===== src/rtl/hex_shift_display.sv =====
// hex_shift_display: shifts a byte out as two common-anode 7-segment digits to a cascaded 74HC595 pair
module hex_shift_display #(
    parameter int unsigned DIV = 4
) (
    input  logic       clk,
    input  logic       reset,
    input  logic [7:0] data,
    input  logic       update,
    output logic       ser,
    output logic       sclk,
    output logic       rclk,
    output logic       busy,
    output logic       done
);
    typedef enum logic [2:0] {IDLE, LOAD, SHIFT_LO, SHIFT_HI, LATCH, DONE} state_t;
    localparam logic [15:0][7:0] SEG = {
        8'h8E, 8'h86, 8'hA1, 8'hC6, 8'h83, 8'h88, 8'h90, 8'h80,
        8'hF8, 8'h82, 8'h92, 8'h99, 8'hB0, 8'hA4, 8'hF9, 8'hC0
    };
    localparam logic [7:0] LAST = 8'(DIV - 1);
    state_t      state_q, state_d;
    logic [7:0]  cnt_q, cnt_d, hold_q, hold_d, start;
    logic [3:0]  bit_q, bit_d;
    logic [15:0] frame_q, frame_d, enc;
    logic        pending_q, pending_d, upd_prev_q, rise, phase_end;
    logic        ser_q, ser_d, sclk_q, sclk_d, rclk_q, rclk_d, busy_q, busy_d, done_q, done_d;

    assign rise      = update & ~upd_prev_q;
    assign phase_end = cnt_q == LAST;
    assign start     = rise ? data : hold_q;
    assign enc       = {SEG[start[7:4]], SEG[start[3:0]]};
    assign ser       = ser_q;
    assign sclk      = sclk_q;
    assign rclk      = rclk_q;
    assign busy      = busy_q;
    assign done      = done_q;

    // Next-state logic: frame sequencing, bit/phase counting and latching of edges that arrive mid-frame
    always_comb begin
        state_d   = state_q;
        cnt_d     = cnt_q;
        bit_d     = bit_q;
        frame_d   = frame_q;
        hold_d    = hold_q;
        pending_d = pending_q;
        ser_d     = ser_q;
        case (state_q)
            IDLE: if (rise || pending_q) begin
                frame_d   = enc;
                ser_d     = enc[15];
                pending_d = 1'b0;
                state_d   = LOAD;
            end
            LOAD: begin
                bit_d   = 4'd15;
                cnt_d   = '0;
                state_d = SHIFT_LO;
            end
            SHIFT_LO: begin
                cnt_d   = phase_end ? 8'd0 : cnt_q + 8'd1;
                state_d = phase_end ? SHIFT_HI : SHIFT_LO;
            end
            SHIFT_HI: begin
                cnt_d = phase_end ? 8'd0 : cnt_q + 8'd1;
                if (phase_end && bit_q == 4'd0) begin
                    state_d = LATCH;
                end else if (phase_end) begin
                    bit_d   = bit_q - 4'd1;
                    ser_d   = frame_q[bit_q - 4'd1];
                    state_d = SHIFT_LO;
                end
            end
            LATCH: begin
                cnt_d   = phase_end ? 8'd0 : cnt_q + 8'd1;
                state_d = phase_end ? DONE : LATCH;
            end
            DONE: state_d = IDLE;
            default: state_d = IDLE;
        endcase
        if (rise && state_q != IDLE) begin
            pending_d = 1'b1;
            hold_d    = data;
        end
        sclk_d = state_d == SHIFT_HI;
        rclk_d = state_d == LATCH;
        busy_d = state_d != IDLE;
        done_d = state_d == DONE;
    end

    // State and registered outputs; reset drops everything to idle without touching the 595 latch
    always_ff @(posedge clk) begin
        if (!reset) begin
            state_q    <= IDLE;
            cnt_q      <= '0;
            bit_q      <= '0;
            frame_q    <= '0;
            hold_q     <= '0;
            pending_q  <= 1'b0;
            upd_prev_q <= 1'b1;
            ser_q      <= 1'b0;
            sclk_q     <= 1'b0;
            rclk_q     <= 1'b0;
            busy_q     <= 1'b0;
            done_q     <= 1'b0;
        end else begin
            state_q    <= state_d;
            cnt_q      <= cnt_d;
            bit_q      <= bit_d;
            frame_q    <= frame_d;
            hold_q     <= hold_d;
            pending_q  <= pending_d;
            upd_prev_q <= update;
            ser_q      <= ser_d;
            sclk_q     <= sclk_d;
            rclk_q     <= rclk_d;
            busy_q     <= busy_d;
            done_q     <= done_d;
        end
    end
endmodule


===== config.mk =====
export PLATFORM = ihp-sg13g2
export DESIGN_NAME = hex_shift_display
export DESIGN_NICKNAME = d
export VERILOG_FILES = /design/src/rtl/hex_shift_display.sv
export SDC_FILE = /design/constraint.sdc
export NUM_CORES = 1
export LEC_CHECK = 0
export CAP_MARGIN = 20
export CORE_UTILIZATION = 63
export DETAILED_ROUTE_END_ITERATION = 16
export DONT_BUFFER_PORTS = 1
export PLACE_DENSITY = 0.92
export SLEW_MARGIN = 20
export SYNTH_ARGS = -nofsm -noshare
export SYNTH_HDL_FRONTEND = slang
export SYNTH_SLANG_ARGS = --single-unit

===== constraint.sdc =====
create_clock -name clk -period 1.4 [get_ports clk]
set_input_delay 0.21 -clock clk [delete_from_list [all_inputs] [get_ports clk]]
set_output_delay 0.21 -clock clk [all_outputs]
set_load 0.01 [all_outputs]

===== ihp-sg13g2_excerpts/config.mk =====
# From ihp-sg13g2/config.mk (excerpt)
# The design's config.mk overrides what is set with ?=.
export DONT_USE_CELLS += \
sg13g2_lgcp_1 \
sg13g2_sighold \
sg13g2_slgcp_1 \
sg13g2_dfrbp_2
export IO_PLACER_V ?= Metal2
export IO_PLACER_H ?= Metal3
export CORE_MARGIN ?= 17.5
export PLACE_DENSITY ?= 0.65
export MIN_ROUTING_LAYER    ?= Metal2
export MAX_ROUTING_LAYER    ?= Metal5

===== ihp-sg13g2_excerpts/tech.lef =====
# From ihp-sg13g2/lef/sg13g2_tech.lef (excerpt)
LAYER Metal1
  TYPE ROUTING ;
  DIRECTION HORIZONTAL ;
  PITCH 0.42 ;
  WIDTH 0.16 ;
END Metal1
LAYER Metal2
  TYPE ROUTING ;
  DIRECTION VERTICAL ;
  PITCH 0.48 ;
  WIDTH 0.20 ;
END Metal2
LAYER Metal3
  TYPE ROUTING ;
  DIRECTION HORIZONTAL ;
  PITCH 0.42 ;
  WIDTH 0.20 ;
END Metal3
LAYER Metal4
  TYPE ROUTING ;
  DIRECTION VERTICAL ;
  PITCH 0.48 ;
  WIDTH 0.20 ;
END Metal4
LAYER Metal5
  TYPE ROUTING ;
  DIRECTION HORIZONTAL ;
  PITCH 0.42 ;
  WIDTH 0.20 ;
END Metal5
# From ihp-sg13g2/lef/sg13g2_stdcell.lef (excerpt)
SITE CoreSite
  CLASS CORE ;
  SIZE 0.48 BY 3.78 ;
END CoreSite

===== ihp-sg13g2_excerpts/setRC.tcl =====
# From ihp-sg13g2/setRC.tcl (excerpt)
# Resistance in kohm and capacitance in pF, per um of wire. Final timing uses extracted values instead.
set_layer_rc -layer Metal2 -resistance 2.53519E-03 -capacitance 1.69121E-04
set_layer_rc -layer Metal3 -resistance 1.54329E-03 -capacitance 1.82832E-04
set_layer_rc -layer Metal4 -resistance 6.31424E-04 -capacitance 1.66454E-04
set_layer_rc -layer Metal5 -resistance 6.84051E-04 -capacitance 8.57431E-05
set_wire_rc -signal -resistance 2.07259E-03 -capacitance 1.73072E-04
set_wire_rc -clock -resistance 2.48603E-03 -capacitance 1.44812E-04

===== ihp-sg13g2_excerpts/cells.lib =====
/* Parts of the Liberty data used for synthesis and timing (excerpt, values as in the source). It
   holds, for a selection of cell families, the type with the most total area after synthesis of run
   1. Some cells of the worst setup path after synthesis of run 1 are included. Some of that path's
   arcs have their delay table, in full. Of an arc's conditions, only those that set its delay on
   the path are kept. The other tables are samples, cut to their first index points. Everything else
   is left out. */
/* ihp-sg13g2/lib/sg13g2_stdcell_typ_1p20V_25C.lib */
library (sg13g2_stdcell_typ_1p20V_25C) {
  delay_model : table_lookup;
  capacitive_load_unit (1,pf);
  leakage_power_unit : "1pW";
  time_unit : "1ns";
  voltage_unit : "1V";
  nom_temperature : 25;
  nom_voltage : 1.2;
  operating_conditions (sg13g2_stdcell_typ_1p20V_25C) {
    process : 1;
    temperature : 25;
    voltage : 1.2;
  }
  lu_table_template (TIMING_DELAY_7x7ds1) {
    variable_1 : input_net_transition;
    variable_2 : total_output_net_capacitance;
  }
  power_lut_template (passive_POWER_7x1ds1) {
    variable_1 : input_transition_time;
  }
  cell (sg13g2_a21oi_1) {
    area : 9.072;
    cell_leakage_power : 114.477;
    pin (Y) {
      direction : "output";
      function : "!((A1*A2)+B1)";
    }
    pin (A1) {
      direction : "input";
      capacitance : 0.00301392;
    }
    pin (A2) {
      direction : "input";
      capacitance : 0.00304949;
    }
    pin (B1) {
      direction : "input";
      capacitance : 0.00287829;
    }
  }
  cell (sg13g2_buf_8) {
    area : 23.5872;
    pin (X) {
      direction : "output";
      function : "A";
      timing () {
        related_pin : "A";
        timing_sense : positive_unate;
        timing_type : combinational;
        cell_rise (TIMING_DELAY_7x7ds1) {
          index_1 ("0.0186, 0.0966, 0.174, 0.3294, 0.6408, 1.263, 2.5074");
          index_2 ("0.001, 0.1872, 0.312, 0.5184, 0.864, 1.44, 2.4");
          values ( \
            "0.0558704, 0.128711, 0.172578, 0.244419, 0.365035, 0.565099, 0.898737", \
            "0.0936785, 0.167695, 0.211413, 0.283443, 0.403843, 0.604508, 0.938082", \
            "0.118276, 0.194256, 0.23788, 0.309986, 0.430223, 0.630608, 0.964049", \
            "0.153844, 0.234287, 0.277558, 0.348997, 0.468887, 0.668695, 1.00243", \
            "0.202884, 0.292883, 0.335451, 0.406911, 0.526009, 0.725633, 1.05896", \
            "0.269509, 0.377137, 0.419155, 0.489546, 0.608051, 0.806617, 1.13888", \
            "0.359444, 0.487487, 0.536873, 0.606497, 0.725066, 0.923544, 1.25452" \
          );
        }
      }
    }
    pin (A) {
      direction : "input";
      capacitance : 0.00856578;
    }
  }
  cell (sg13g2_dfrbpq_1) {
    area : 48.9888;
    cell_leakage_power : 510.516;
    pin (Q) {
      direction : "output";
      function : "IQ";
    }
    pin (CLK) {
      direction : "input";
      capacitance : 0.00276968;
      internal_power () {
        rise_power (passive_POWER_7x1ds1) {
          index_1 ("0.0186, 0.0966, 0.174");
          values ( \
            "0.0110468, 0.0106605, 0.0106869" \
          );
        }
      }
    }
    pin (D) {
      direction : "input";
      capacitance : 0.00141962;
    }
    pin (RESET_B) {
      direction : "input";
      capacitance : 0.00508666;
    }
    ff (IQ,IQN) {
      clear : "RESET_B'";
      clocked_on : "CLK";
      next_state : "D";
    }
  }
  cell (sg13g2_mux2_1) {
    area : 18.144;
    cell_leakage_power : 246.339;
    pin (X) {
      direction : "output";
      function : "(!S*A0)+(S*A1)";
      timing () {
        related_pin : "S";
        timing_sense : negative_unate;
        timing_type : combinational;
        when : "(A0 * !A1)";
        cell_fall (TIMING_DELAY_7x7ds1) {
          index_1 ("0.0186, 0.0966, 0.174, 0.3294, 0.6408, 1.263, 2.5074");
          index_2 ("0.001, 0.0234, 0.039, 0.0648, 0.108, 0.18, 0.3");
          values ( \
            "0.138607, 0.204684, 0.240811, 0.299048, 0.395457, 0.555442, 0.821987", \
            "0.171992, 0.237997, 0.274246, 0.332492, 0.428918, 0.58914, 0.855724", \
            "0.193266, 0.259153, 0.295551, 0.353757, 0.450214, 0.610351, 0.876965", \
            "0.223782, 0.289763, 0.326061, 0.384371, 0.480781, 0.640974, 0.90745", \
            "0.268417, 0.334422, 0.370815, 0.429111, 0.525507, 0.685743, 0.952196", \
            "0.330238, 0.396961, 0.433315, 0.491585, 0.588106, 0.748273, 1.01484", \
            "0.412935, 0.481315, 0.517845, 0.576458, 0.672935, 0.833431, 1.0999" \
          );
        }
      }
    }
    pin (A0) {
      direction : "input";
      capacitance : 0.00278055;
    }
    pin (A1) {
      direction : "input";
      capacitance : 0.00288461;
    }
    pin (S) {
      direction : "input";
      capacitance : 0.00505031;
    }
  }
  cell (sg13g2_nor2_1) {
    area : 7.2576;
    cell_leakage_power : 82.9235;
    pin (Y) {
      direction : "output";
      function : "!(A+B)";
    }
    pin (A) {
      direction : "input";
      capacitance : 0.00304068;
    }
    pin (B) {
      direction : "input";
      capacitance : 0.00291906;
    }
  }
  cell (sg13g2_nor2b_2) {
    area : 12.7008;
    pin (Y) {
      direction : "output";
      function : "!(A+!B_N)";
      timing () {
        related_pin : "B_N";
        timing_sense : positive_unate;
        timing_type : combinational;
        cell_rise (TIMING_DELAY_7x7ds1) {
          index_1 ("0.0186, 0.0966, 0.174, 0.3294, 0.6408, 1.263, 2.5074");
          index_2 ("0.001, 0.0468, 0.078, 0.1296, 0.216, 0.36, 0.6");
          values ( \
            "0.0785573, 0.213982, 0.30378, 0.452294, 0.700361, 1.11411, 1.80351", \
            "0.116584, 0.252127, 0.34221, 0.490906, 0.739416, 1.15316, 1.84362", \
            "0.14183, 0.278166, 0.368214, 0.51686, 0.765546, 1.17908, 1.86885", \
            "0.178896, 0.316831, 0.406917, 0.555457, 0.803968, 1.21797, 1.90772", \
            "0.230183, 0.372619, 0.462722, 0.611102, 0.859727, 1.27363, 1.96328", \
            "0.299348, 0.451771, 0.541562, 0.690273, 0.938432, 1.35275, 2.04218", \
            "0.39223, 0.563752, 0.653312, 0.801278, 1.05065, 1.46385, 2.15312" \
          );
        }
      }
    }
    pin (A) {
      direction : "input";
      capacitance : 0.00567165;
    }
    pin (B_N) {
      direction : "input";
      capacitance : 0.00268047;
    }
  }
  cell (sg13g2_o21ai_1) {
    area : 9.072;
    cell_leakage_power : 126.64;
    pin (Y) {
      direction : "output";
      function : "!((A1+A2)*B1)";
    }
    pin (A1) {
      direction : "input";
      capacitance : 0.00337155;
    }
    pin (A2) {
      direction : "input";
      capacitance : 0.0033406;
    }
    pin (B1) {
      direction : "input";
      capacitance : 0.00320963;
    }
  }
}

# Cells and area after synthesis of run 1, for the excerpt's cell types
synth_cells_by_type:
  columns: ["lib_cell", "count", "total_area_um2"]
  rows:
  - ["dfrbpq_1", 45, 2204.5]
  - ["o21ai_1", 41, 372.0]
  - ["a21oi_1", 33, 299.4]
  - ["nor2_1", 41, 297.6]
  - ["mux2_1", 15, 272.2]
  - ["buf_8", 2, 47.2]
  - ["nor2b_2", 1, 12.7]
  - ["types not in the excerpt (28)", 154, 1534.8]
  - ["total", 332, 5040.2]

# Cell delays on the worst setup path before layout of run 1
# No wires, ideal clock.
synth_launch:
  kind: "in2reg"
  input_arrival_ns: 0.2100
synth_path_arcs:
  columns: ["lib_cell", "pins", "edges", "in_slew_ns", "output_load_pF", "arc_delay_ns", "t_out_ns"]
  rows:
  - ["nor2b_2", "B_N->Y", "rise->rise", 0.0000, 0.0087, 0.0923, 0.3023]
  - ["buf_8", "A->X", "rise->rise", 0.0561, 0.0474, 0.0924, 0.3946]
  - ["mux2_1", "S->X", "rise->fall", 0.0383, 0.0026, 0.1517, 0.5463]
  - ["buf_2", "A->X", "fall->fall", 0.0342, 0.0281, 0.1048, 0.6511]
  - ["and2_1", "A->X", "fall->fall", 0.0552, 0.0052, 0.0829, 0.7340]
  - ["or2_1", "B->X", "fall->fall", 0.0288, 0.0030, 0.0959, 0.8299]
  - ["a221oi_1", "A2->Y", "fall->rise", 0.0280, 0.0030, 0.1402, 0.9701]
  - ["nor2_1", "A->Y", "rise->fall", 0.1085, 0.0014, 0.0552, 1.0253]
synth_capture:
  t_arrival_ns: 1.0253
  required_ns: 1.2775
  path_slack_ns: 0.2523

==> impl_metrics.py, run 1 <==
metrics = {
    "outcome": {
        "outcome": "finished clean",
    },
    "pwr": {
        "ir_worst_vdd_uv": 2750,
        "powerDensity_nw_per_um2": 459,
        "power.leakage_nw": 161,
    },
    "die": {
        "die_y_um": 124,
        "io_pins": 16,
        "die_area_um2": 15500,
        "fp.dieW_um": 124,
        "n_tap_cell": 0,
        "core_area_um2": 7720,
        "core.rowCount": 23,
        "start_util": 0.653,
    },
    "cts": {
        "clock-sinks": 45,
        "cts_max_path_buffers": 2,
        "clkLatencyLatePin_ns": 0.23,
        "cts_hold_buf": 0,
        "htreeDepth": 3,
        "tritoncts": "done",
        "cts-buffers-inserted": 9,
        "cts.clk_slew.worst_paths_ns": 0.04,
        "cts_root_buf": "buf_4",
    },
    "sta": {
        "slew_viol_final": 0,
        "finalCritPeriodShare": 0.902,
        "rsz0062_at_grt": "no",
        "worstMarginPinSlew_ns": 0.441,
        "fmax_ghz": 0.792,
        "fin_skew_ns": 0.00490,
        "slew_headroom": 0.824,
        "drv_fanout": 0,
        "setup-tns-final_ns": 0,
        "period_minus_slack_ns": 1.26,
        "finalHoldViolCount": 0,
        "setup_violations": 0,
    },
    "routing": {
        "routedWlPerCell_um": 19.8,
        "vias": 2351,
        "drtIter0Drc": 105,
        "routed_wl_um": 7830,
        "first_pass_iters": 4,
        "drc_errors": 0,
        "ant_nets": 0,
        "via_per_inst": 5.95,
    },
    "synthesis": {
        "synth_comb_area_leader": "simple AND/OR/NAND/NOR gates",
        "netlist_instances": 332,
        "synth_mux_area_frac": 0.0616,
        "synth_xor_area_frac": 0.0259,
        "synth_cell_types": 35,
        "ys_seq_area_frac": 0.437,
        "synthTopCellsByArea": "dfrbpq_1, o21ai_1, a21oi_1",
        "synth-main-ff-cell": "dfrbpq_1",
        "synth_simple_gate_area_frac": 0.251,
        "synth_top_area_share": 0.437,
        "syn_area_per_cell_um2": 15.2,
        "netlist_area_um2": 5040,
        "ys.warnings.count": 1,
        "synth_compound_area_frac": 0.161,
        "synth-seq-cells": 45,
        "yosys.area.top_type": "dfrbpq_1",
    },
    "setup_path": {
        "worst-path-max-fanout": 8,
        "endpoint_kind": "flip-flop",
        "crit_required_ns": 1.50,
        "crit_slowest_cell": "dfrbpq_1",
        "cp.arrival_ns": 1.36,
        "path_buf_inv": 0,
        "worstSetupPathType": "flip-flop to flip-flop",
        "critPathTopFamily": "simple AND/OR/NAND/NOR gates",
        "cp_cell_sequence": "or3_1 > and3_2 > and4_1 > nand3_1 > xor2_1 > nor2_1",
        "slowest_delay_ns": 0.28,
        "startpoint_type": "flip-flop",
    },
    "grt": {
        "grt_max_degree": 24,
        "grt_pass1_vias": 2324,
        "grt-ovfl-total": 0,
        "antenna_found_initial": 0,
        "grt_pass1_wl_um": 13200,
        "grt_usage": 0.0731,
    },
    "finish": {
        "fin_util": 0.708,
        "n_antenna_cell": 0,
        "drive_above_1_share": 0.0430,
        "fin_cells": 395,
        "fillCellCount": 387,
        "nets": 405,
        "final_area_um2": 5460,
        "layout_common_cells": "dfrbpq_1, tiehi, nor2_1, o21ai_1, a21oi_1",
        "area_growth_pct": 8.39,
    },
    "place": {
        "dp.cells": 380,
        "dp_hpwl_um": 5890,
        "place_congestion": 0.471,
        "io_buffers": 0,
        "placed_area_um2": 5290,
    },
    "worst_hold_path": {
        "min_path_type": "input pin to flip-flop",
    },
    "run": {
        "cap_violations": 0,
    },
}
timing repair:
action / in CTS / in global routing
endpoints found under the setup margin: 0 / 4
setup buffers: 0 / 3
gates resized for setup: 0 / 1
stage by stage:
stage | hold slack, ns | setup WS (ns) | power [mW]
6_report | 0.0636 | 0.138 | 2.51
5_1_grt | 0.0454 | 0.0266 | 2.60
4_1_cts | 0.0592 | 0.0568 | 2.52
3_5_place_dp | 0.300 | 0.00882 | 2.00
3_3_place_gp | 0.280 | 0.0856 | 1.99
2_1_floorplan | 0.266 | 0.252 | 1.98
power breakdown:
| group | internal, mW | switching, mW | total, mW |
|---|---|---|---|
| clock network | 0.243 | 0.283 | 0.526 |
| registers | 1.78 | 0.0172 | 1.80 |
| logic | 0.0753 | 0.110 | 0.186 |
registers in the layout (all words and copies together), names as in the netlist:
signal / count
bit_q: 4
ser: 1
cnt_q: 8
upd_prev_q: 1
sclk: 1
hold_q: 8
done: 1
state_q: 3
busy: 1
frame_q: 15
rclk: 1
pending_q: 1
Yosys cell counts (all sizes together), types with 2 or more instances:
cell,n
a22oi,5
nand3b,3
buf,21
mux2,15
nor2,41
xnor2,2
nor2b,11
and2,9
a21o,2
nor4,2
nand3,13
xor2,7
o21ai,41
nand2,27
a221oi,4
inv,11
nand2b,15
and3,5
nor3,12
or3,3
a21oi,33
dfrbpq,45
cell families after synthesis:
| group | Yosys count |
|---|---|
| AOI/OAI and AO/OA | 85 |
| xor gates and xnor gates | 9 |
| buffers and inverters | 32 |
| DFF | 45 |
| muxes | 16 |
| other | 1 |
| and+or+nand+nor | 144 |
final timing paths:
check,from,endpoint,slack (ns),cells after the start
max,state_q[1],cnt_q[7],0.14,6
min,reset,upd_prev_q,0.06,1
max reg2reg,state_q[1],cnt_q[7],0.14,6
min reg2reg,frame_q[0],frame_q[0],0.31,2
area by class of cell:
| type | instances | area (um^2) | share of cell area |
|---|---|---|---|
| clock inverters | 3 | 16.3 | 0.00299 |
| flip-flops and latches | 45 | 2200 | 0.404 |
| clock buffers | 9 | 131 | 0.0239 |
| multi-input cells | 254 | 2520 | 0.461 |
| repair buffers | 28 | 209 | 0.0382 |
| tie cells | 45 | 327 | 0.0598 |
| inverters | 11 | 59.9 | 0.0110 |
worst register-to-register path, delay by kind of cell (launching register included):
| family | cells | stage delay [ns] |
|---|---|---|
| AND/OR/NAND/NOR | 5 | 0.74 |
| flip-flops | 1 | 0.28 |
| XOR/XNOR | 1 | 0.12 |
metal layers:
metal | global-route usage | part of all wire | wire length, um
Metal4 | 0 | 0.037 | 287
Metal3 | 0.106 | 0.42 | 3300
Metal2 | 0.199 | 0.54 | 4230
Metal5 | 0 | 0.00064 | 5
(Power assumes the default switching activity.)
==> run 2, diff against run 1 <==
--- a/config.mk
+++ b/config.mk
@@ -10,6 +10,7 @@
 export DETAILED_ROUTE_END_ITERATION = 16
 export DONT_BUFFER_PORTS = 1
 export PLACE_DENSITY = 0.92
+export SETUP_SLACK_MARGIN = 0.3
 export SLEW_MARGIN = 20
 export SYNTH_ARGS = -nofsm -noshare
 export SYNTH_HDL_FRONTEND = slang
==> constraint.sdc (replaced) <==
create_clock -name clk -period 1.39 [get_ports clk]
set_input_delay 0.2085 -clock clk [delete_from_list [all_inputs] [get_ports clk]]
set_output_delay 0.2085 -clock clk [all_outputs]
set_load 0.01 [all_outputs]
==> run 2 against run 1 <==
Net effect:
- worst hold slack got worse by 0.0023 ns
- clock skew rose by 0.0014 ns
- clock power fell by 2%
- count of clock-buffer cells in the layout did not move
- cell count rose by 9.1%
- routed wire length rose by 16%
- first-iteration DRC count rose by 76%
- sequential cell count did not move
- sequential share of layout area fell by 3.1 points
- critical path depth rose by 1
- via count rose by 12%
- die area did not move
- largest cell class unchanged
- highest routed layer is now Metal4
==> impl_metrics.py, run 2 (synthesis gave the netlist of run 1 again) <==
metrics = {
    "die": {
        "start_util": 0.653,
        "n_tap_cell": 0,
        "io_pins": 16,
        "die_y_um": 124,
        "die_area_um2": 15500,
        "fp.dieW_um": 124,
        "core.rowCount": 23,
        "core_area_um2": 7720,
    },
    "cts": {
        "tritoncts": "done",
        "clkLatencyLatePin_ns": 0.23,
        "clock-sinks": 45,
        "cts-buffers-inserted": 9,
        "cts.clk_slew.worst_paths_ns": 0.04,
        "cts_root_buf": "buf_4",
        "cts_max_path_buffers": 2,
        "htreeDepth": 3,
    },
    "routing": {
        "ant_nets": 0,
        "wl_metal4_um": 674,
        "drtIter0Drc": 185,
        "vias": 2628,
        "first_pass_iters": 4,
        "drc_errors": 0,
        "metal2Wirelength_um": 4830,
        "via_per_inst": 6.10,
        "routed-wl-metal3_um": 3540,
        "routed_wl_um": 9050,
        "routedWlPerCell_um": 21.0,
    },
    "finish": {
        "nets": 441,
        "final_area_um2": 5970,
        "largest_reg_flops": 15,
        "layout_common_cells": "buf_1, tiehi, o21ai_1",
        "final_common_cell": "buf_1",
        "fin_cells": 431,
        "fin_util": 0.773,
        "drive_above_1_share": 0.172,
        "area_growth_pct": 18.5,
        "n_antenna_cell": 0,
        "largest-register": "frame_q",
        "reg_top3": "frame_q (15), cnt_q (8), hold_q (8)",
    },
    "sta": {
        "setup-tns-final_ns": 0,
        "rsz0062_at_grt": "yes",
        "fmax_ghz": 0.847,
        "finalHoldViolCount": 0,
        "drv_fanout": 0,
        "worstMarginPinSlew_ns": 0.221,
        "slew_headroom": 0.912,
        "period_minus_slack_ns": 1.18,
        "setup_violations": 0,
        "slew_viol_final": 0,
        "finalCritPeriodShare": 0.849,
        "fin_skew_ns": 0.00633,
    },
    "place": {
        "placed_area_um2": 5290,
        "dp_hpwl_um": 6250,
        "place_congestion": 0.465,
        "dp.cells": 378,
        "io_buffers": 0,
    },
    "run": {
        "cap_violations": 0,
    },
    "setup_path": {
        "worstSetupPathType": "flip-flop to flip-flop",
        "cp.arrival_ns": 1.29,
        "endpoint_kind": "flip-flop",
        "worst-path-max-fanout": 5,
        "startpoint_type": "flip-flop",
        "crit_required_ns": 1.49,
    },
    "grt": {
        "antenna_found_initial": 0,
        "grt_pass1_vias": 2499,
        "grt_usage": 0.0826,
        "grt_max_degree": 24,
        "grt_pass1_wl_um": 14900,
        "grt-ovfl-total": 0,
    },
    "pwr": {
        "powerDensity_nw_per_um2": 428,
        "ir_worst_vdd_uv": 3490,
        "power.leakage_nw": 151,
    },
    "worst_hold_path": {
        "min_path_type": "input pin to flip-flop",
    },
    "outcome": {
        "outcome": "finished clean",
    },
}
run 2: changes by cell type in the layout (fill, tap and decap cells not counted), moves of 5 or more:
cell / previous run / this run
nand2_2: 0 / 6
nor2_1: 41 / 34
buf_8: 0 / 5
buf_2: 3 / 10
dfrbpq_1: 45 / 35
mux2_1: 15 / 7
mux2_2: 0 / 8
nor2_2: 0 / 7
dfrbpq_2: 0 / 10
buf_1: 25 / 47
nand2_1: 27 / 21
run 2: final timing paths:
path	depth (start not counted)	slack, ns	startpoint	end
max reg2reg	7	0.21	upd_prev_q	frame_q[14]
min	1	0.06	reset	upd_prev_q
min reg2reg	2	0.30	frame_q[0]	frame_q[0]
max	7	0.21	upd_prev_q	frame_q[14]
run 2: worst max-delay path, stage by stage, from the launching register on:
cell and delay [ns]:
dfrbpq_2 0.19, nor2b_2 0.11, buf_2 0.13, mux2_2 0.21, nand2b_2 0.17, o21ai_1 0.13, o21ai_1 0.07, a21oi_1 0.06
run 2: what timing repair did:
item                                   in CTS  in global routing
setup endpoints to repair                  27                 36
pin swaps                                  21                 30
hold buffers                                0                  0
setup buffers                              31                 10
cloned                                      0                  0
resized for setup                          41                 20
endpoints found under the hold margin       0                  0
run 2: layout make-up:
class,instances,area (um^2)
multi-input combinational,254,2640
sequential,45,2220
fill,297,1750
timing repair buffer,64,579
tie,45,327
clock buffer,9,131
inverter,11,59.9
clock inverter,3,16.3
run 2: power breakdown:
part	switching, mW	total, mW	internal [mW]
registers	0.0183	1.81	1.80
logic	0.126	0.225	0.0999
clock network	0.271	0.515	0.244
run 2: metal layers:
layer | vias up | global-route usage | part of all wire
Metal5 | - | 0 | 0
Metal4 | 0 | 0.00212 | 0.074
Metal2 | 1169 | 0.227 | 0.53
Metal1 | 1330 | - | -
Metal3 | 129 | 0.116 | 0.39
run 2: metrics by stage:
stage          hold WS, ns  total power [mW]  setup slack (ns)
6_report            0.0613              2.56             0.209
5_1_grt             0.0455              2.66             0.164
3_3_place_gp         0.284              2.01             0.103
2_1_floorplan        0.266              1.99             0.273
4_1_cts             0.0623              2.55             0.239
3_5_place_dp         0.292              2.02            0.0581
==> run 3, diff against run 2 <==
--- a/config.mk
+++ b/config.mk
@@ -5,6 +5,7 @@
 export SDC_FILE = /design/constraint.sdc
 export NUM_CORES = 1
 export LEC_CHECK = 0
+export ABC_AREA = 1
 export CAP_MARGIN = 20
 export CORE_UTILIZATION = 63
 export DETAILED_ROUTE_END_ITERATION = 16
==> constraint.sdc (replaced) <==
create_clock -name clk -period 1.2 [get_ports clk]
set_input_delay 0.18 -clock clk [delete_from_list [all_inputs] [get_ports clk]]
set_output_delay 0.18 -clock clk [all_outputs]
set_load 0.01 [all_outputs]
==> run 3 against run 2 <==
Net effect:
- the run now ends with negative setup slack unresolved
- synthesized cell count increased by 11%
- via count increased by 19%
- critical path type unchanged
- count of clock-buffer cells in the layout increased by 4
- worst hold slack got worse by 0.034 ns
- power increased by 22%
- highest routed layer is now Metal5
- utilization increased by 8.2 points
==> impl_metrics.py, run 3 <==
metrics = {
    "die": {
        "io_pins": 16,
        "start_util": 0.665,
        "core.rowCount": 22,
        "core_area_um2": 7220,
        "die_y_um": 122,
        "n_tap_cell": 0,
        "die_area_um2": 15000,
        "fp.dieW_um": 122,
    },
    "cts": {
        "cts-buffers-inserted": 9,
        "cts.clk_slew.worst_paths_ns": 0.05,
        "clock-sinks": 45,
        "cts_hold_buf": 0,
        "cts_root_buf": "buf_4",
        "cts_max_path_buffers": 2,
        "tritoncts": "done",
        "htreeDepth": 3,
        "clkLatencyLatePin_ns": 0.24,
    },
    "finish": {
        "nets": 496,
        "n_antenna_cell": 0,
        "reg_top3": "frame_q (15), cnt_q (8), hold_q (8)",
        "largest-register": "frame_q",
        "area_growth_pct": 28.5,
        "fin_util": 0.855,
        "largest_reg_flops": 15,
        "layout_common_cells": "nand2_1, buf_1, tiehi",
        "fillCellCount": 216,
        "fin_cells": 490,
        "drive_above_1_share": 0.271,
        "final_common_cell": "nand2_1",
    },
    "worst_hold_path": {
        "worstHoldStart": "reset",
        "min_path_type": "input pin to flip-flop",
        "hold_depth": 2,
    },
    "grt": {
        "grt_usage": 0.0938,
        "grt_pass1_vias": 2661,
        "grt-ovfl-total": 0,
        "grt_pass1_wl_um": 15600,
        "antenna_found_initial": 0,
        "grt_max_degree": 27,
    },
    "synthesis": {
        "netlist_area_um2": 4810,
        "ys_seq_area_frac": 0.458,
        "synth_common_cells": "nand2_1, nor2_1, dfrbpq_1, inv_1, a21oi_1",
        "synth-seq-cells": 45,
        "netlist_instances": 368,
        "syn_area_per_cell_um2": 13.1,
        "synth_cell_types": 24,
        "ys.warnings.count": 1,
        "synth_top_area_share": 0.458,
        "synth-main-ff-cell": "dfrbpq_1",
        "synthTopCellsByArea": "dfrbpq_1, nand2_1, nor2_1",
        "yosys.area.top_type": "dfrbpq_1",
        "yosysMostFrequentCell": "nand2_1",
    },
    "routing": {
        "routed_wl_um": 12400,
        "metal2Wirelength_um": 5660,
        "ant_nets": 0,
        "first_pass_iters": 5,
        "wl_metal4_um": 1820,
        "vias": 3129,
        "drtIter0Drc": 299,
        "routedWlPerCell_um": 25.2,
        "routed-wl-metal3_um": 4790,
        "via_per_inst": 6.39,
        "drc_errors": 0,
    },
    "sta": {
        "worstMarginPinSlew_ns": 0.217,
        "fin_skew_ns": 0.0112,
        "fmax_ghz": 0.763,
        "setup_violations": 16,
        "holdWs_ns": 0.0277,
        "slew_headroom": 0.914,
        "slew_viol_final": 0,
        "period_minus_slack_ns": 1.31,
        "finalCritPeriodShare": 1.09,
        "setup_slack_ns": -0.111,
        "drv_fanout": 0,
        "finalHoldViolCount": 0,
        "rsz0062_at_grt": "yes",
    },
    "pwr": {
        "ir_worst_vdd_uv": 8880,
        "power.leakage_nw": 116,
        "powerDensity_nw_per_um2": 504,
    },
    "setup_path": {
        "r2r_cells": 12,
        "rr_startpoint": "upd_prev_q",
        "cp_cell_sequence": "inv_2 > nand2_2 > buf_4 > buf_8 > nand2b_1 > inv_2 > nor2_2 > inv_2 > o21ai_1 > a21o_1 > buf_1 > nor2_1",
        "worst-path-max-fanout": 8,
        "endpoint_kind": "flip-flop",
        "startpoint_type": "flip-flop",
        "crit_slowest_cell": "dfrbpq_1",
        "crit_required_ns": 1.32,
        "cpMostUsedCell": "inv_2",
        "slowest_delay_ns": 0.18,
        "setup.worst_path.start": "upd_prev_q",
        "cp.arrival_ns": 1.43,
        "worstSetupPathType": "flip-flop to flip-flop",
    },
    "outcome": {
        "failed_checks": "negative setup slack",
        "outcome": "finished with violations",
    },
    "run": {
        "cap_violations": 0,
    },
    "place": {
        "dp_hpwl_um": 6130,
        "dp_slack_ns": -0.0478,
        "dp.cells": 420,
        "io_buffers": 0,
        "place_congestion": 0.470,
    },
}
-- run 3: cell families (layout without fill, tap and decap cells) --
kind of cell           count (synthesis)  count (layout)  share of synthesized area
flip-flops                            45              45                      0.458
other                                  1              45                    0.00151
AO/OA/AOI/OAI                         78              78                      0.154
buffers and inverters                 56             134                     0.0725
XOR/XNOR                               2               2                    0.00604
AND/OR/NAND/NOR                      186             186                      0.308
-- run 3: final timing paths --
kind / to / slack, ns
setup / recovery: rclk / -0.11
hold / removal: state_q[0] / 0.03
setup reg to reg: rclk / -0.11
hold reg to reg: hold_q[4] / 0.29
-- run 3: critical path: cells and delay by family, from the launching register on --
family	cells	cell delay (ns)
buffers and inverters	6	0.46
AND/OR/NAND/NOR	4	0.34
AO/OA/AOI/OAI	2	0.23
flip-flops	1	0.18
-- run 3: cell type report --
type	instances	area [um^2]	area share
Clock buffer	13	160	0.0258
Timing Repair Buffer	73	653	0.106
Multi-Input combinational cell	266	2520	0.408
Inverter	45	278	0.0449
Tie cell	45	327	0.0528
Sequential cell	45	2220	0.360
Clock inverter	3	16.3	0.00264
-- run 3: per-stage QoR --
stage	setup TNS (ns)	total power [mW]	area [um^2]
after global routing	-2.34	3.21	6180
final	-0.816	3.11	6180
after floorplan	0	2.30	5180
after detailed placement	-0.0478	2.35	5220
after global placement	0	2.34	5220
after CTS	0	3.05	5860
-- run 3: where the power goes --
group	total, mW	internal, mW	switching (mW)
registers	2.11	2.08	0.0238
logic	0.318	0.114	0.204
clock network	0.689	0.321	0.367
-- run 3: metal layers --
| layer | up-vias | GRT usage | share of wire |
|---|---|---|---|
| Metal4 | 13 | 0.00448 | 0.15 |
| Metal5 | - | 0 | 0.0068 |
| Metal3 | 299 | 0.133 | 0.39 |
| Metal2 | 1408 | 0.252 | 0.46 |
| Metal1 | 1409 | - | - |
-- run 3: what timing repair did --
item                                    in CTS  in global routing
pin swaps                                   28                 23
setup buffers                               35                 19
gates cloned                                 0                  0
endpoints found under the setup margin      39                 43
resized for setup                           52                 44
